==> config.mk <==
export PLATFORM = ihp-sg13g2
export DESIGN_NAME = aurora_lane_distribute_flat
export DESIGN_NICKNAME = d
export VERILOG_FILES = /design/src/rtl/aurora_lane_distribute_pkg.sv /design/src/rtl/aurora_lane_distribute_if.sv /design/src/rtl/aurora_lane_distribute_block_fmt.sv /design/src/rtl/aurora_lane_distribute.sv /design/src/flat_wrapper.sv
export SDC_FILE = /design/constraint.sdc
export NUM_CORES = 1
export LEC_CHECK = 0
export ABC_AREA = 1
export BUFFER_PORTS_ARGS = -buffer_cell sg13g2_buf_4
export CAP_MARGIN = 20
export CORE_MARGIN = 25
export CORE_UTILIZATION = 35
export DETAILED_ROUTE_END_ITERATION = 7
export GPL_TIMING_DRIVEN = 0
export PLACE_DENSITY_LB_ADDON = 0.15
export SYNTH_ARGS = -nofsm -noshare
export SYNTH_HDL_FRONTEND = slang
export SYNTH_SLANG_ARGS = --single-unit
==> constraint.sdc <==
create_clock -name Clk -period 4.3 [get_ports Clk]
set_input_delay 1.075 -clock Clk [delete_from_list [all_inputs] [get_ports Clk]]
set_output_delay 1.075 -clock Clk [all_outputs]
set_load 0.05 [all_outputs]
==> src/rtl/aurora_lane_distribute_pkg.sv <==
// Shared definitions for the Aurora lane distributor.
//   HDR_DATA / HDR_CTRL : 2-bit sync headers for data and control blocks
//   IDLE_BLOCK          : control block sent when a lane has nothing to carry
//   SERVICE_TAG         : first byte of a periodic service block
//   beat_type_t         : kind of beat loaded into the lane output registers
//   lane_block_t        : one 64-bit Aurora block
//   lane_mask()         : converts "active lanes minus 1" into a per-lane mask
package aurora_lane_pkg;

  localparam int          NUM_LANES   = 4;
  localparam logic [1:0]  HDR_DATA    = 2'b01;
  localparam logic [1:0]  HDR_CTRL    = 2'b10;
  localparam logic [63:0] IDLE_BLOCK  = 64'h7800_0000_0000_0000;
  localparam logic [7:0]  SERVICE_TAG = 8'hB4;

  typedef enum logic [1:0] {
    BT_IDLE,
    BT_DATA,
    BT_SERVICE
  } beat_type_t;

  typedef logic [63:0] lane_block_t;

  // Lane i is active when i <= active_lanes.
  function automatic logic [NUM_LANES-1:0] lane_mask(input logic [1:0] active_lanes);
    logic [NUM_LANES-1:0] m;
    for (int i = 0; i < NUM_LANES; i++) begin
      m[i] = (2'(i) <= active_lanes);
    end
    return m;
  endfunction

endpackage

==> src/rtl/aurora_lane_distribute_if.sv <==
// Read interface of the 256-bit packer store.
//   Empty          : store holds no beat
//   ByteEnableRead : one enable per 32-bit word of DataRead
//   EofRead        : beat closes an event
//   DataRead       : packed beat, word k = bits [32k+31:32k]
//   Read           : consumer takes the beat on this clock edge
// master = packer side, slave = consumer side.
interface aurora_lane_distribute_if;

  logic         Empty;
  logic [7:0]   ByteEnableRead;
  logic         EofRead;
  logic [255:0] DataRead;
  logic         Read;

  modport master (
    output Empty, ByteEnableRead, EofRead, DataRead,
    input  Read
  );

  modport slave (
    input  Empty, ByteEnableRead, EofRead, DataRead,
    output Read
  );

endinterface

==> src/rtl/aurora_lane_distribute_block_fmt.sv <==
// Combinational block formatter for a single lane.
//   beat_type : kind of beat being loaded
//   word_hi   : word placed in bits 63:32 (data word 2i, or service upper half)
//   word_lo   : word placed in bits 31:0  (data word 2i+1, or service lower half)
//   en_hi     : enable of word_hi; a data block exists only when it is set
//   en_lo     : enable of word_lo; when clear the slot is filled with PAD_WORD
//   active    : lane is inside the active mask; inactive lanes always idle
//   header    : sync header for the block
//   block     : 64-bit block
module aurora_lane_block_fmt
  import aurora_lane_pkg::*;
#(
  parameter logic [31:0] PAD_WORD = 32'hFFFF_FFFF
) (
  input  beat_type_t  beat_type,
  input  logic [31:0] word_hi,
  input  logic [31:0] word_lo,
  input  logic        en_hi,
  input  logic        en_lo,
  input  logic        active,
  output logic [1:0]  header,
  output lane_block_t block
);

  always_comb begin
    // NOTE: outputs take a default before any branch so no path leaves them
    // unassigned; that is what keeps this block free of inferred latches.
    header = HDR_CTRL;
    block  = IDLE_BLOCK;
    if (active) begin
      case (beat_type)
        BT_SERVICE: block = {word_hi, word_lo};
        BT_DATA: begin
          if (en_hi) begin
            header = HDR_DATA;
            block  = {word_hi, en_lo ? word_lo : PAD_WORD};
          end
        end
        default: ;
      endcase
    end
  end

endmodule

==> src/rtl/aurora_lane_distribute.sv <==
// Aurora lane distributor: splits 256-bit packer beats into up to four
// 64-bit Aurora blocks with sync headers, filling gaps with idle blocks and
// inserting a service block every SERVICE_PERIOD accepted beats.
//   Clk         : clock
//   Reset_b     : synchronous active-low reset
//   ActiveLanes : number of active lanes minus 1, sampled on each load
//   rd          : packer store read interface (slave side)
//   ServiceData : 48-bit payload carried by service blocks
//   LaneReady   : per-lane serializer accept
//   LaneValid   : output beat valid, common to all lanes
//   LaneData    : per-lane 64-bit block
//   LaneHeader  : per-lane 2-bit sync header
//   FrameCount  : accepted data beats carrying EOF, wrapping
//   LaneError   : sticky, an enabled word fell on an inactive lane
module aurora_lane_distribute
  import aurora_lane_pkg::*;
#(
  parameter int unsigned SERVICE_PERIOD = 50,
  parameter logic [31:0] PAD_WORD       = 32'hFFFF_FFFF
) (
  input  logic                        Clk,
  input  logic                        Reset_b,
  input  logic [1:0]                  ActiveLanes,
  aurora_lane_distribute_if.slave     rd,
  input  logic [47:0]                 ServiceData,
  input  logic [NUM_LANES-1:0]        LaneReady,
  output logic                        LaneValid,
  output lane_block_t [NUM_LANES-1:0] LaneData,
  output logic [NUM_LANES-1:0][1:0]   LaneHeader,
  output logic [15:0]                 FrameCount,
  output logic                        LaneError
);

  localparam int SVC_W = (SERVICE_PERIOD > 1) ? $clog2(SERVICE_PERIOD) : 1;
  localparam logic [SVC_W-1:0] SVC_LAST =
    (SERVICE_PERIOD > 0) ? SVC_W'(SERVICE_PERIOD - 1) : '0;

  logic [NUM_LANES-1:0]        mask_d, mask_q;
  beat_type_t                  beat_d, beat_q;
  logic                        eof_q;
  logic [SVC_W-1:0]            svc_cnt;
  logic                        accept, load, svc_due, err_d;
  logic [NUM_LANES-1:0]        lost;
  lane_block_t [NUM_LANES-1:0] blk_d;
  logic [NUM_LANES-1:0][1:0]   hdr_d;

  assign mask_d = lane_mask(ActiveLanes);

  // The held beat is judged against the mask it was loaded with, so a change
  // of ActiveLanes only affects beats loaded afterwards.
  assign accept = LaneValid & (&(LaneReady | ~mask_q));
  assign load   = Reset_b & (~LaneValid | accept);

  // The counter is cleared by the same edge that accepts a held service
  // beat, so while one is held the saturated count is stale and must not
  // trigger a second insertion.
  assign svc_due = (SERVICE_PERIOD != 0) && (svc_cnt == SVC_LAST) &&
                   !(LaneValid && (beat_q == BT_SERVICE));

  always_comb begin
    beat_d = BT_IDLE;
    if (svc_due)        beat_d = BT_SERVICE;
    else if (!rd.Empty) beat_d = BT_DATA;
  end

  assign rd.Read = load & (beat_d == BT_DATA);

  for (genvar i = 0; i < NUM_LANES; i++) begin : g_lane
    logic [31:0] word_hi, word_lo;
    logic [1:0]  header;
    lane_block_t block;

    assign word_hi = (beat_d == BT_SERVICE) ? {SERVICE_TAG, 8'h00, ServiceData[47:32]}
                                            : rd.DataRead[64*i +: 32];
    assign word_lo = (beat_d == BT_SERVICE) ? ServiceData[31:0]
                                            : rd.DataRead[64*i+32 +: 32];

    assign lost[i] = ~mask_d[i] & (rd.ByteEnableRead[2*i] | rd.ByteEnableRead[2*i+1]);

    aurora_lane_block_fmt #(
      .PAD_WORD (PAD_WORD)
    ) u_fmt (
      .beat_type (beat_d),
      .word_hi   (word_hi),
      .word_lo   (word_lo),
      .en_hi     (rd.ByteEnableRead[2*i]),
      .en_lo     (rd.ByteEnableRead[2*i+1]),
      .active    (mask_d[i]),
      .header    (header),
      .block     (block)
    );

    assign blk_d[i] = block;
    assign hdr_d[i] = header;
  end

  assign err_d = rd.Read & (|lost);

  always_ff @(posedge Clk) begin
    // NOTE: reset is sampled on the clock edge like any other input, and all
    // state is updated with non-blocking assignments so every register sees
    // the pre-edge values of the others.
    if (!Reset_b) begin
      LaneValid  <= 1'b0;
      LaneData   <= {NUM_LANES{IDLE_BLOCK}};
      LaneHeader <= {NUM_LANES{HDR_CTRL}};
      FrameCount <= '0;
      LaneError  <= 1'b0;
      svc_cnt    <= '0;
      mask_q     <= '1;
      beat_q     <= BT_IDLE;
      eof_q      <= 1'b0;
    end else begin
      if (accept) begin
        if (beat_q == BT_SERVICE)  svc_cnt <= '0;
        else if (svc_cnt != SVC_LAST) svc_cnt <= svc_cnt + 1'b1;
        if ((beat_q == BT_DATA) && eof_q) FrameCount <= FrameCount + 16'd1;
      end
      if (load) begin
        LaneValid  <= 1'b1;
        LaneData   <= blk_d;
        LaneHeader <= hdr_d;
        mask_q     <= mask_d;
        beat_q     <= beat_d;
        eof_q      <= rd.EofRead & (beat_d == BT_DATA);
      end
      if (err_d) LaneError <= 1'b1;
    end
  end

endmodule
==> src/flat_wrapper.sv <==
// flat-port wrapper written by rule: the top's interface ports become plain ports
module aurora_lane_distribute_flat import aurora_lane_pkg::*;
#(
  parameter int unsigned SERVICE_PERIOD = 50,
  parameter logic [31:0] PAD_WORD       = 32'hFFFF_FFFF
)
  (Clk, Reset_b, ActiveLanes, ServiceData, LaneReady, LaneValid, LaneData, LaneHeader, FrameCount, LaneError, rd_Empty, rd_ByteEnableRead, rd_EofRead, rd_DataRead, rd_Read);
  aurora_lane_distribute_if rd_i ();
  input  logic Clk;
  input  logic Reset_b;
  input  logic [1:0] ActiveLanes;
  input  logic [47:0] ServiceData;
  input  logic [NUM_LANES-1:0] LaneReady;
  output logic LaneValid;
  output lane_block_t [NUM_LANES-1:0] LaneData;
  output logic [NUM_LANES-1:0][1:0] LaneHeader;
  output logic [15:0] FrameCount;
  output logic LaneError;
  input wire logic [$bits(rd_i.Empty)-1:0] rd_Empty;
  input wire logic [$bits(rd_i.ByteEnableRead)-1:0] rd_ByteEnableRead;
  input wire logic [$bits(rd_i.EofRead)-1:0] rd_EofRead;
  input wire logic [$bits(rd_i.DataRead)-1:0] rd_DataRead;
  output wire logic [$bits(rd_i.Read)-1:0] rd_Read;
  assign rd_i.Empty = rd_Empty;
  assign rd_i.ByteEnableRead = rd_ByteEnableRead;
  assign rd_i.EofRead = rd_EofRead;
  assign rd_i.DataRead = rd_DataRead;
  assign rd_Read = rd_i.Read;
  aurora_lane_distribute #(.SERVICE_PERIOD(SERVICE_PERIOD), .PAD_WORD(PAD_WORD)) u_core (.Clk(Clk), .Reset_b(Reset_b), .ActiveLanes(ActiveLanes), .rd(rd_i), .ServiceData(ServiceData), .LaneReady(LaneReady), .LaneValid(LaneValid), .LaneData(LaneData), .LaneHeader(LaneHeader), .FrameCount(FrameCount), .LaneError(LaneError));
endmodule
==> results of run 1 <==
## worst max-delay path: cells and delay by family
family | cells | cell delay [ns]
buffers and inverters | 10 | 1.10
and+or+nand+nor | 6 | 0.46
## registers in the layout, indices dropped and copies added, names as in the netlist
register           flops
u_core.eof_q           1
u_core.mask_q          3
u_core.LaneHeader      8
u_core.FrameCount     16
u_core.beat_q          2
u_core.LaneData      256
u_core.svc_cnt         6
u_core.LaneError       1
u_core.LaneValid       1
## path summary, 6_finish.rpt
path                             start  slack (ns)                    to  depth (start not counted)
setup / recovery          LaneReady[0]        0.60               rd_Read                         16
hold reg to reg   u_core.LaneHeader[1]        0.29  u_core.LaneHeader[1]                          2
hold / removal    u_core.LaneHeader[1]        0.29  u_core.LaneHeader[1]                          2
setup reg to reg      u_core.LaneValid        1.32   u_core.LaneData[78]                         22
## per-stage QoR
step / power, mW / hold slack [ns] / cell area (um2) / cells
finish: 7.32 / 0.291 / 39400 / 2692
global route: 7.50 / 0.304 / 39400 / 2692
CTS: 7.33 / 0.292 / 39400 / 2692
detailed placement: 4.97 / 0.285 / 37400 / 2642
global placement: 4.93 / 0.281 / 36500 / 2518
floorplan: 4.43 / 0.268 / 27800 / 1916
## cells by family after synthesis
group	after synthesis	share of synthesized area (%)
and+or+nand+nor	563	17.1
AOI/OAI and AO/OA	491	19.3
DFF	294	56.2
buffers and inverters	274	7.38
other	1	0.0283
## where the power goes
part	switching, mW	total, mW	internal [mW]
registers	0.0580	3.92	3.86
logic	0.633	1.03	0.395
clock network	0.869	2.37	1.50
## cell usage in the layout (no fill, tap or decap), drive strengths merged, types with 6 or more instances in the layout
cell type,synthesis,routed
buf,128,903
nand2,320,320
dfrbpq,294,294
tiehi,1,294
a22oi,225,225
o21ai,172,172
inv,146,147
nor2,144,144
a21oi,75,75
nor2b,30,30
nand3,26,26
nor3,26,26
a221oi,14,14
nand2b,6,6
## routing by layer
layer / part of all wire (%) / routed length, um / GRT usage (%)
Metal2: 48 / 50900 / 30.1
Metal3: 47 / 49500 / 21.8
Metal4: 4.8 / 5070 / 1.12
Metal5: 0.0047 / 5 / 0
## final cells by class
| type | count | share of cell area (%) |
|---|---|---|
| Sequential cell | 294 | 36.5 |
| Clock inverter | 1 | 0.0184 |
| Inverter | 146 | 2.05 |
| Multi-Input combinational cell | 1054 | 23.7 |
| Tie cell | 294 | 5.41 |
| Buffer | 128 | 2.74 |
| Clock buffer | 49 | 5.14 |
| Timing Repair Buffer | 726 | 24.4 |
==> reports/results.ini, run 1 <==
[cells_and_area]
final_util_pct=54.5
fill_cells=4121
drive_gt1_share_pct=26.9
diodes=0
areaGrowthSynthToFinish_pct=53.8
seqCellArea_um2=14400
multi_input_area_um2=9340
fin_nets=3012

[power_and_ir_drop]
p_leak_nw=2340
vdd_ir_drop_max_mv=7.93
power_density_nw_per_um2=186

[clock_tree]
cts_hold_buf=0
clk_path_buf_depth=3
postCtsSetupRepairBufs=0
ctsRootBufferMaster=buf_8
clock_latency_ns=0.34
tritoncts=done
path_clk_slew_ns=0.03
cts.sinks=294
htree_num_levels=3
cts_resized=0
numCtsBuffers=46

[synth]
synth.top_cell.area_share_pct=56.2
synth_most_common_cell=nand2_1
syn_area_per_cell_um2=15.8
ys_seq_area_share_pct=56.2
synth_cell_types=29
ys_top_cells_by_count=nand2_1 (316), dfrbpq_1 (294), a22oi_1 (225), o21ai_1 (172), inv_1 (140)
synth-main-ff-cell=dfrbpq_1
synth_area_leaders=dfrbpq_1 (56%), a22oi_1 (9.5%), nand2_1 (8.9%)
ys_ff_latch=294
syn_inst=1623
yosysTopAreaCell=dfrbpq_1
synth_area_um2=25600
yosysWarnings=1

[placement]
dpl.hpwl_um=91400
dp_slack_ns=0.344
portBuffers=602
gp_congestion=0.616

[sta]
worst_pin_slew_ns=0.420
hold_viol=0
finalWorstSetupSlack_ns=0.598
finalMaxSlewViolations=0
drv_fanout=0
rsz0062_at_grt=no
fin_tns_setup_ns=0
fin_skew_ns=0.0169
max_freq_mhz=270
fin_crit_ns=3.70
finalSetupViolCount=0
slew_headroom_pct=83.2
period_share_pct=86.1

[global_routing]
grt.total_usage_pct=13.0
grt_pass1_vias=15648
overflow=0
grt_antenna_before_repair=0
grt_pass1_wl_um=143000
grt_max_degree=9

[die]
num_rows=71
num_tap_cells=0
die_x_um=321
pin_count=605
initial_core_util_pct=35.4
core_um2=72400
die_h_um=321
dieArea_um2=103000

[worst_setup_path]
cp.required_ns=3.22
cp-end-kind=primary output
cp_cell_sequence=buf_4 > nand2_2 > inv_2 > nand2_2 > nor2_2 > inv_1 > nand2_1 > buf_8 > buf_1 > inv_2 > nor2_2 > buf_8 > buf_1 > inv_4 > nor2_2 > buf_4
crit_path_max_fanout=8
crit_top_cell=nor2_2
critPathArrivalTime_ns=2.63
worstSetupPathType=in2out
slowest_delay_ns=0.23
crit_slowest_cell=buf_1
start_kind=primary input

[routing]
wl_per_cell_um=39.2
vias_per_cell=5.71
vias=15358
final_antenna_net_count=0
drtIter0Drc=985
drc=0
drt-total-wl_um=105000
firstDrtPassIters=5

[flow_run]
cap_violations=0

[hold_path]
hold_path.class=reg2reg

[outcome]
status=completed

(Power assumes the default switching activity.)
==> run 2: changes to the inputs <==
--- a/config.mk
+++ b/config.mk
@@ -8,6 +8,7 @@
 export ABC_AREA = 1
 export BUFFER_PORTS_ARGS = -buffer_cell sg13g2_buf_4
 export CAP_MARGIN = 20
+export CORE_ASPECT_RATIO = 1.4
 export CORE_MARGIN = 25
 export CORE_UTILIZATION = 35
 export DETAILED_ROUTE_END_ITERATION = 7
==> reports/results.ini, run 2 (synthesized netlist as in run 1, its figures left out) <==
[sta]
hold_viol=0  ; unchanged
period_share_pct=90.8  ; +4.7 points
fin_tns_setup_ns=0  ; unchanged
finalWorstSetupSlack_ns=0.397  ; -0.201 ns
fin_crit_ns=3.90  ; +0.201 ns
holdWs_ns=0.294  ; +0.00311 ns
slew_headroom_pct=77.8  ; -5.4 points
finalMaxSlewViolations=0  ; unchanged
drv_fanout=0  ; unchanged
max_freq_mhz=256  ; -5.1%
rsz0062_at_grt=no
finalSetupViolCount=0  ; unchanged
fin_skew_ns=0.00800  ; -0.00891 ns
worst_pin_slew_ns=0.556  ; +0.136 ns

[placement]
dpl.hpwl_um=95000  ; +3.9%
portBuffers=602  ; unchanged
gp_congestion=0.632  ; +2.6%
dpl.cell_count=2642  ; unchanged
placed_cell_area_um2=37400  ; unchanged
dp_slack_ns=0.0550  ; -0.289 ns

[power_and_ir_drop]
cellInternalPower_mw=5.92  ; +2.8%
total_power_mw=7.52  ; +2.7%
p_sw_mw=1.60  ; +2.6%
p_leak_nw=2330  ; -0.29%
power_density_nw_per_um2=190  ; +2.2%
vdd_ir_drop_max_mv=4.22  ; -47%
p_clk_share_pct=34.0  ; +1.6 points
pwr-share-comb_pct=13.8  ; -0.2 points
switching_share_pct=21.3  ; -0.025 points
seqPwrFrac_pct=52.2  ; -1.4 points

[hold_path]
holdPathStages=2  ; unchanged
hp-start=u_core.LaneHeader[1]
hold_path.class=reg2reg
whs_endpoint=u_core.LaneHeader[1]

[clock_tree]
cts_resized=0  ; unchanged
clk_path_buf_depth=3  ; unchanged
tritoncts=done
numCtsBuffers=46  ; unchanged
postCtsSetupRepairBufs=0  ; unchanged
htree_num_levels=3  ; unchanged
cts_hold_buf=0  ; unchanged
ctsRootBufferMaster=buf_16
path_clk_slew_ns=0.02  ; about the same
cts.sinks=294  ; unchanged
clock_latency_ns=0.28  ; -0.06 ns

[routing]
drt-total-wl_um=110000  ; +4.0%
vias=15415  ; +0.37%
metal4_length_um=4230  ; -17%
firstDrtPassIters=5  ; unchanged
final_antenna_net_count=0  ; unchanged
drtIter0Drc=935  ; -5.1%
metal3WireLength_um=55900  ; +13%
vias_per_cell=5.73  ; +0.37%
wl_per_cell_um=40.7  ; +4.0%
drc=0  ; unchanged
detail_route.wirelength.metal2_um=49500  ; -2.7%

[die]
num_rows=84  ; +18%
dieArea_um2=103000  ; +0.37%
initial_core_util_pct=35.4  ; about the same
die_h_um=370  ; +15%
die_x_um=279  ; -13%
num_tap_cells=0  ; unchanged
core_um2=72400  ; about the same
pin_count=605  ; unchanged

[global_routing]
grt_pass1_wl_um=147000  ; +3.3%
grt_max_degree=9  ; unchanged
overflow=0  ; unchanged
grt.total_usage_pct=13.6  ; +0.55 points
grt_pass1_vias=15870  ; +1.4%
grt_antenna_before_repair=0  ; unchanged

[worst_setup_path]
r2r_slack_ns=1.05  ; -0.27 ns
crit_top_cell=buf_1
worstSetupPathType=in2reg
cp_cell_sequence=buf_4 > inv_1 > nand2_1 > nand2_2 > nor2_2 > inv_1 > nand2_1 > buf_8 > buf_1 > inv_2 > nor2_2 > buf_8 > buf_1 > inv_4 > buf_8 > buf_1 > buf_4 > buf_1 > buf_2 > buf_1 > buf_2 > buf_1 > a22oi_1
cp_num_buf_inv=17  ; +7
critPathArrivalTime_ns=4.04  ; +1.41 ns
start_kind=primary input
cp.required_ns=4.44  ; +1.22 ns
slowest_delay_ns=0.34  ; +0.11 ns
crit_slowest_cell=buf_1
r2r-end=u_core.LaneData[27]
r2r-start=u_core.LaneValid
crit_path_max_fanout=8  ; unchanged
cp-end-kind=register
cpLargestDelayFamily=buffers and inverters
r2r_cells=22  ; unchanged

[cells_and_area]
most-common-layout-cells=buf_4 (607), nand2_1 (316), dfrbpq_1 (294), tiehi (294), a22oi_1 (225)
areaGrowthSynthToFinish_pct=54.6
fin_nets=3012  ; unchanged
final_util_pct=54.7  ; +0.27 points
layout_commonest_cell=buf_4
largest_reg_flops=256  ; unchanged
fin_area_um2=39600  ; +0.50%
fill_cells=4129  ; +0.19%
diodes=0  ; unchanged
drive_gt1_share_pct=26.9  ; unchanged
reg.largest.list=u_core.LaneData x256, u_core.FrameCount x16, u_core.LaneHeader x8
top_register=u_core.LaneData
final_cells=2692  ; unchanged

[flow_run]
cap_violations=0  ; unchanged

[outcome]
status=completed

run 2: cell count changes in the layout (fill, tap and decap cells not counted):
cell    before  now
buf_8       12    3
buf_16      40   49
run 2: layout make-up:
cell class	count	area, um2	share of cell area [%]
timing repair buffer	726	9640	24.3
clock buffer	49	2220	5.61
multi-input combinational	1054	9340	23.6
buffer	128	1080	2.73
inverter	146	809	2.04
tie	294	2130	5.38
sequential	294	14400	36.3
clock inverter	1	7.26	0.0183
run 2: worst max path at each step:
stage | start | end | slack [ns] | cells after the start
floorplan | LaneReady[0] | rd_Read | 1.36 | 12
global placement | LaneReady[3] | rd_Read | 1.14 | 14
detailed placement | LaneReady[3] | u_core.LaneData[27] | 0.06 | 23
CTS | LaneReady[3] | u_core.LaneData[27] | 0.37 | 23
global route | LaneReady[2] | u_core.LaneData[27] | 0.16 | 23
finish | LaneReady[3] | u_core.LaneData[27] | 0.40 | 23
run 2: worst register-to-register path, delay by kind of cell (launching register included):
| kind | cells | stage delay, ns |
|---|---|---|
| AO/OA/AOI/OAI | 1 | 0.12 |
| buffers and inverters | 16 | 2.51 |
| flip-flops | 1 | 0.23 |
| AND/OR/NAND/NOR | 5 | 0.25 |
run 2: metal layers:
metal	vias to the layer above	part of all wire, %	GRT usage [%]
Metal1	7599	-	-
Metal2	7379	45	29.5
Metal3	435	51	24.5
Metal4	2	3.9	0.755
Metal5	-	0.014	0
run 2: power groups by stage:
| stage | combinational, mW | clock [mW] | sequential [mW] |
|---|---|---|---|
| after global routing | 1.10 | 2.66 | 3.93 |
| after detailed placement | 1.03 | 0 | 3.95 |
| after CTS | 1.04 | 2.55 | 3.92 |
| final | 1.04 | 2.56 | 3.92 |
| after global placement | 0.991 | 0 | 3.94 |
| after floorplan | 0.244 | 0 | 4.18 |
==> run 3: changes to the inputs <==
--- a/config.mk
+++ b/config.mk
@@ -13,6 +13,7 @@
 export CORE_UTILIZATION = 35
 export DETAILED_ROUTE_END_ITERATION = 7
 export GPL_TIMING_DRIVEN = 0
+export MAX_ROUTING_LAYER = Metal4
 export PLACE_DENSITY_LB_ADDON = 0.15
 export SYNTH_ARGS = -nofsm -noshare
 export SYNTH_HDL_FRONTEND = slang
==> reports/results.ini, run 3 (synthesized netlist as in run 1, its figures left out) <==
[outcome]
status=completed

[cells_and_area]
fill_cells=4129  ; unchanged
final_util_pct=54.7  ; unchanged
reg.largest.list=u_core.LaneData x256, u_core.FrameCount x16, u_core.LaneHeader x8
diodes=0  ; unchanged
drive_gt1_share_pct=26.9  ; unchanged
top_register=u_core.LaneData
most-common-layout-cells=buf_4 (607), nand2_1 (316), dfrbpq_1 (294), tiehi (294), a22oi_1 (225)
fin_nets=3012  ; unchanged
layout_commonest_cell=buf_4
largest_reg_flops=256  ; unchanged
areaGrowthSynthToFinish_pct=54.6  ; unchanged
fin_area_um2=39600  ; unchanged

[global_routing]
grt_pass1_wl_um=148000  ; +0.19%
grt_max_degree=9  ; unchanged
overflow=0  ; unchanged
grt_pass1_vias=15870  ; unchanged
grt.total_usage_pct=18.7  ; +5.2 points
grt_antenna_before_repair=0  ; unchanged

[flow_run]
cap_violations=0  ; unchanged

[sta]
rsz0062_at_grt=no
finalWorstSetupSlack_ns=0.361  ; -0.0363 ns
fin_tns_setup_ns=0  ; unchanged
fin_crit_ns=3.94  ; +0.0363 ns
finalMaxSlewViolations=0  ; unchanged
slew_headroom_pct=78.0  ; +0.24 points
worst_pin_slew_ns=0.550  ; -0.00603 ns
max_freq_mhz=254  ; -0.92%
period_share_pct=91.6  ; +0.84 points
finalSetupViolCount=0  ; unchanged
fin_skew_ns=0.00714  ; -0.000861 ns
drv_fanout=0  ; unchanged
hold_viol=0  ; unchanged

[power_and_ir_drop]
p_leak_nw=2330  ; unchanged
power_density_nw_per_um2=190  ; about the same
vdd_ir_drop_max_mv=4.24  ; +0.32%

[clock_tree]
cts_hold_buf=0  ; unchanged
clock_latency_ns=0.28  ; about the same
postCtsSetupRepairBufs=0  ; unchanged
ctsRootBufferMaster=buf_16
cts_resized=0  ; unchanged
clk_path_buf_depth=3  ; unchanged
path_clk_slew_ns=0.02  ; about the same
numCtsBuffers=46  ; unchanged
cts.sinks=294  ; unchanged
htree_num_levels=3  ; unchanged
tritoncts=done

[die]
dieArea_um2=103000  ; unchanged
num_rows=84  ; unchanged
die_x_um=279  ; unchanged
pin_count=605  ; unchanged
die_h_um=370  ; unchanged
num_tap_cells=0  ; unchanged
initial_core_util_pct=35.4  ; unchanged
core_um2=72400  ; unchanged

[worst_setup_path]
r2r_slack_ns=1.02  ; -0.03 ns
crit_top_cell=buf_1
worstSetupPathType=in2reg
start_kind=primary input
crit_path_max_fanout=8  ; unchanged
cp-end-kind=register
critPathArrivalTime_ns=4.08  ; +0.04 ns
crit_slowest_cell=buf_1
cp_cell_sequence=buf_4 > inv_1 > nand2_1 > nand2_2 > nor2_2 > inv_1 > nand2_1 > buf_8 > buf_1 > inv_2 > nor2_2 > buf_8 > buf_1 > inv_4 > buf_8 > buf_1 > buf_4 > buf_1 > buf_2 > buf_1 > buf_2 > buf_1 > a22oi_1
slowest_delay_ns=0.35  ; about the same
cp.required_ns=4.44  ; about the same

[routing]
drt-total-wl_um=110000  ; +0.21%
firstDrtPassIters=4  ; -1
final_antenna_net_count=0  ; unchanged
wl_per_cell_um=40.8  ; +0.21%
drtIter0Drc=1046  ; +12%
drc=0  ; unchanged
vias=15370  ; -0.29%
vias_per_cell=5.71  ; -0.29%

[placement]
portBuffers=602  ; unchanged
gp_congestion=0.798  ; +26%
dp_slack_ns=0.0550  ; unchanged
dpl.hpwl_um=95000  ; unchanged
placed_cell_area_um2=37400  ; unchanged

[hold_path]
hold_path.class=reg2reg

[run 3: worst paths after layout]
kind | start | end | cells past startpoint
worst max-delay path | LaneReady[3] | u_core.LaneData[27] | 23
worst min-delay path | u_core.LaneHeader[1] | u_core.LaneHeader[1] | 2
worst max register to register | u_core.LaneValid | u_core.LaneData[27] | 22
worst min register to register | u_core.LaneHeader[1] | u_core.LaneHeader[1] | 2
[run 3: layout make-up]
class	instances	area, um2	area share (%)
multi-input cells	1054	9340	23.6
inverters	146	809	2.04
clock buffers	49	2220	5.61
clock inverters	1	7.26	0.0183
tie cells	294	2130	5.38
flip-flops and latches	294	14400	36.3
plain buffers	128	1080	2.73
repair buffers	726	9640	24.3
[run 3: metal layers]
layer / wire length, um / share of wire, % / GRT usage (%)
Metal2: 49800 / 45 / 29.6
Metal3: 56000 / 51 / 24.5
Metal4: 4110 / 3.7 / 0.685
Metal5: 0 / 0 / -
[run 3: critical path, delay by kind of cell]
kind / cells / cell delay (ns)
buf+inv: 17 / 2.58
simple gates: 5 / 0.27
compound gates: 1 / 0.12
[run 3: through the flow]
step                total power, mW  instances  hold WS [ns]
finish                         7.52       2692         0.294
global route                   7.69       2692         0.311
CTS                            7.51       2692         0.299
detailed placement             4.98       2642         0.293
global placement               4.93       2518         0.283
floorplan                      4.43       1916         0.268
[run 3: where the power goes]
group	internal, mW	switching, mW	total [mW]
Sequential	3.86	0.0590	3.92
Clock	1.66	0.894	2.56
Combinational	0.395	0.645	1.04
Total	5.92	1.60	7.52
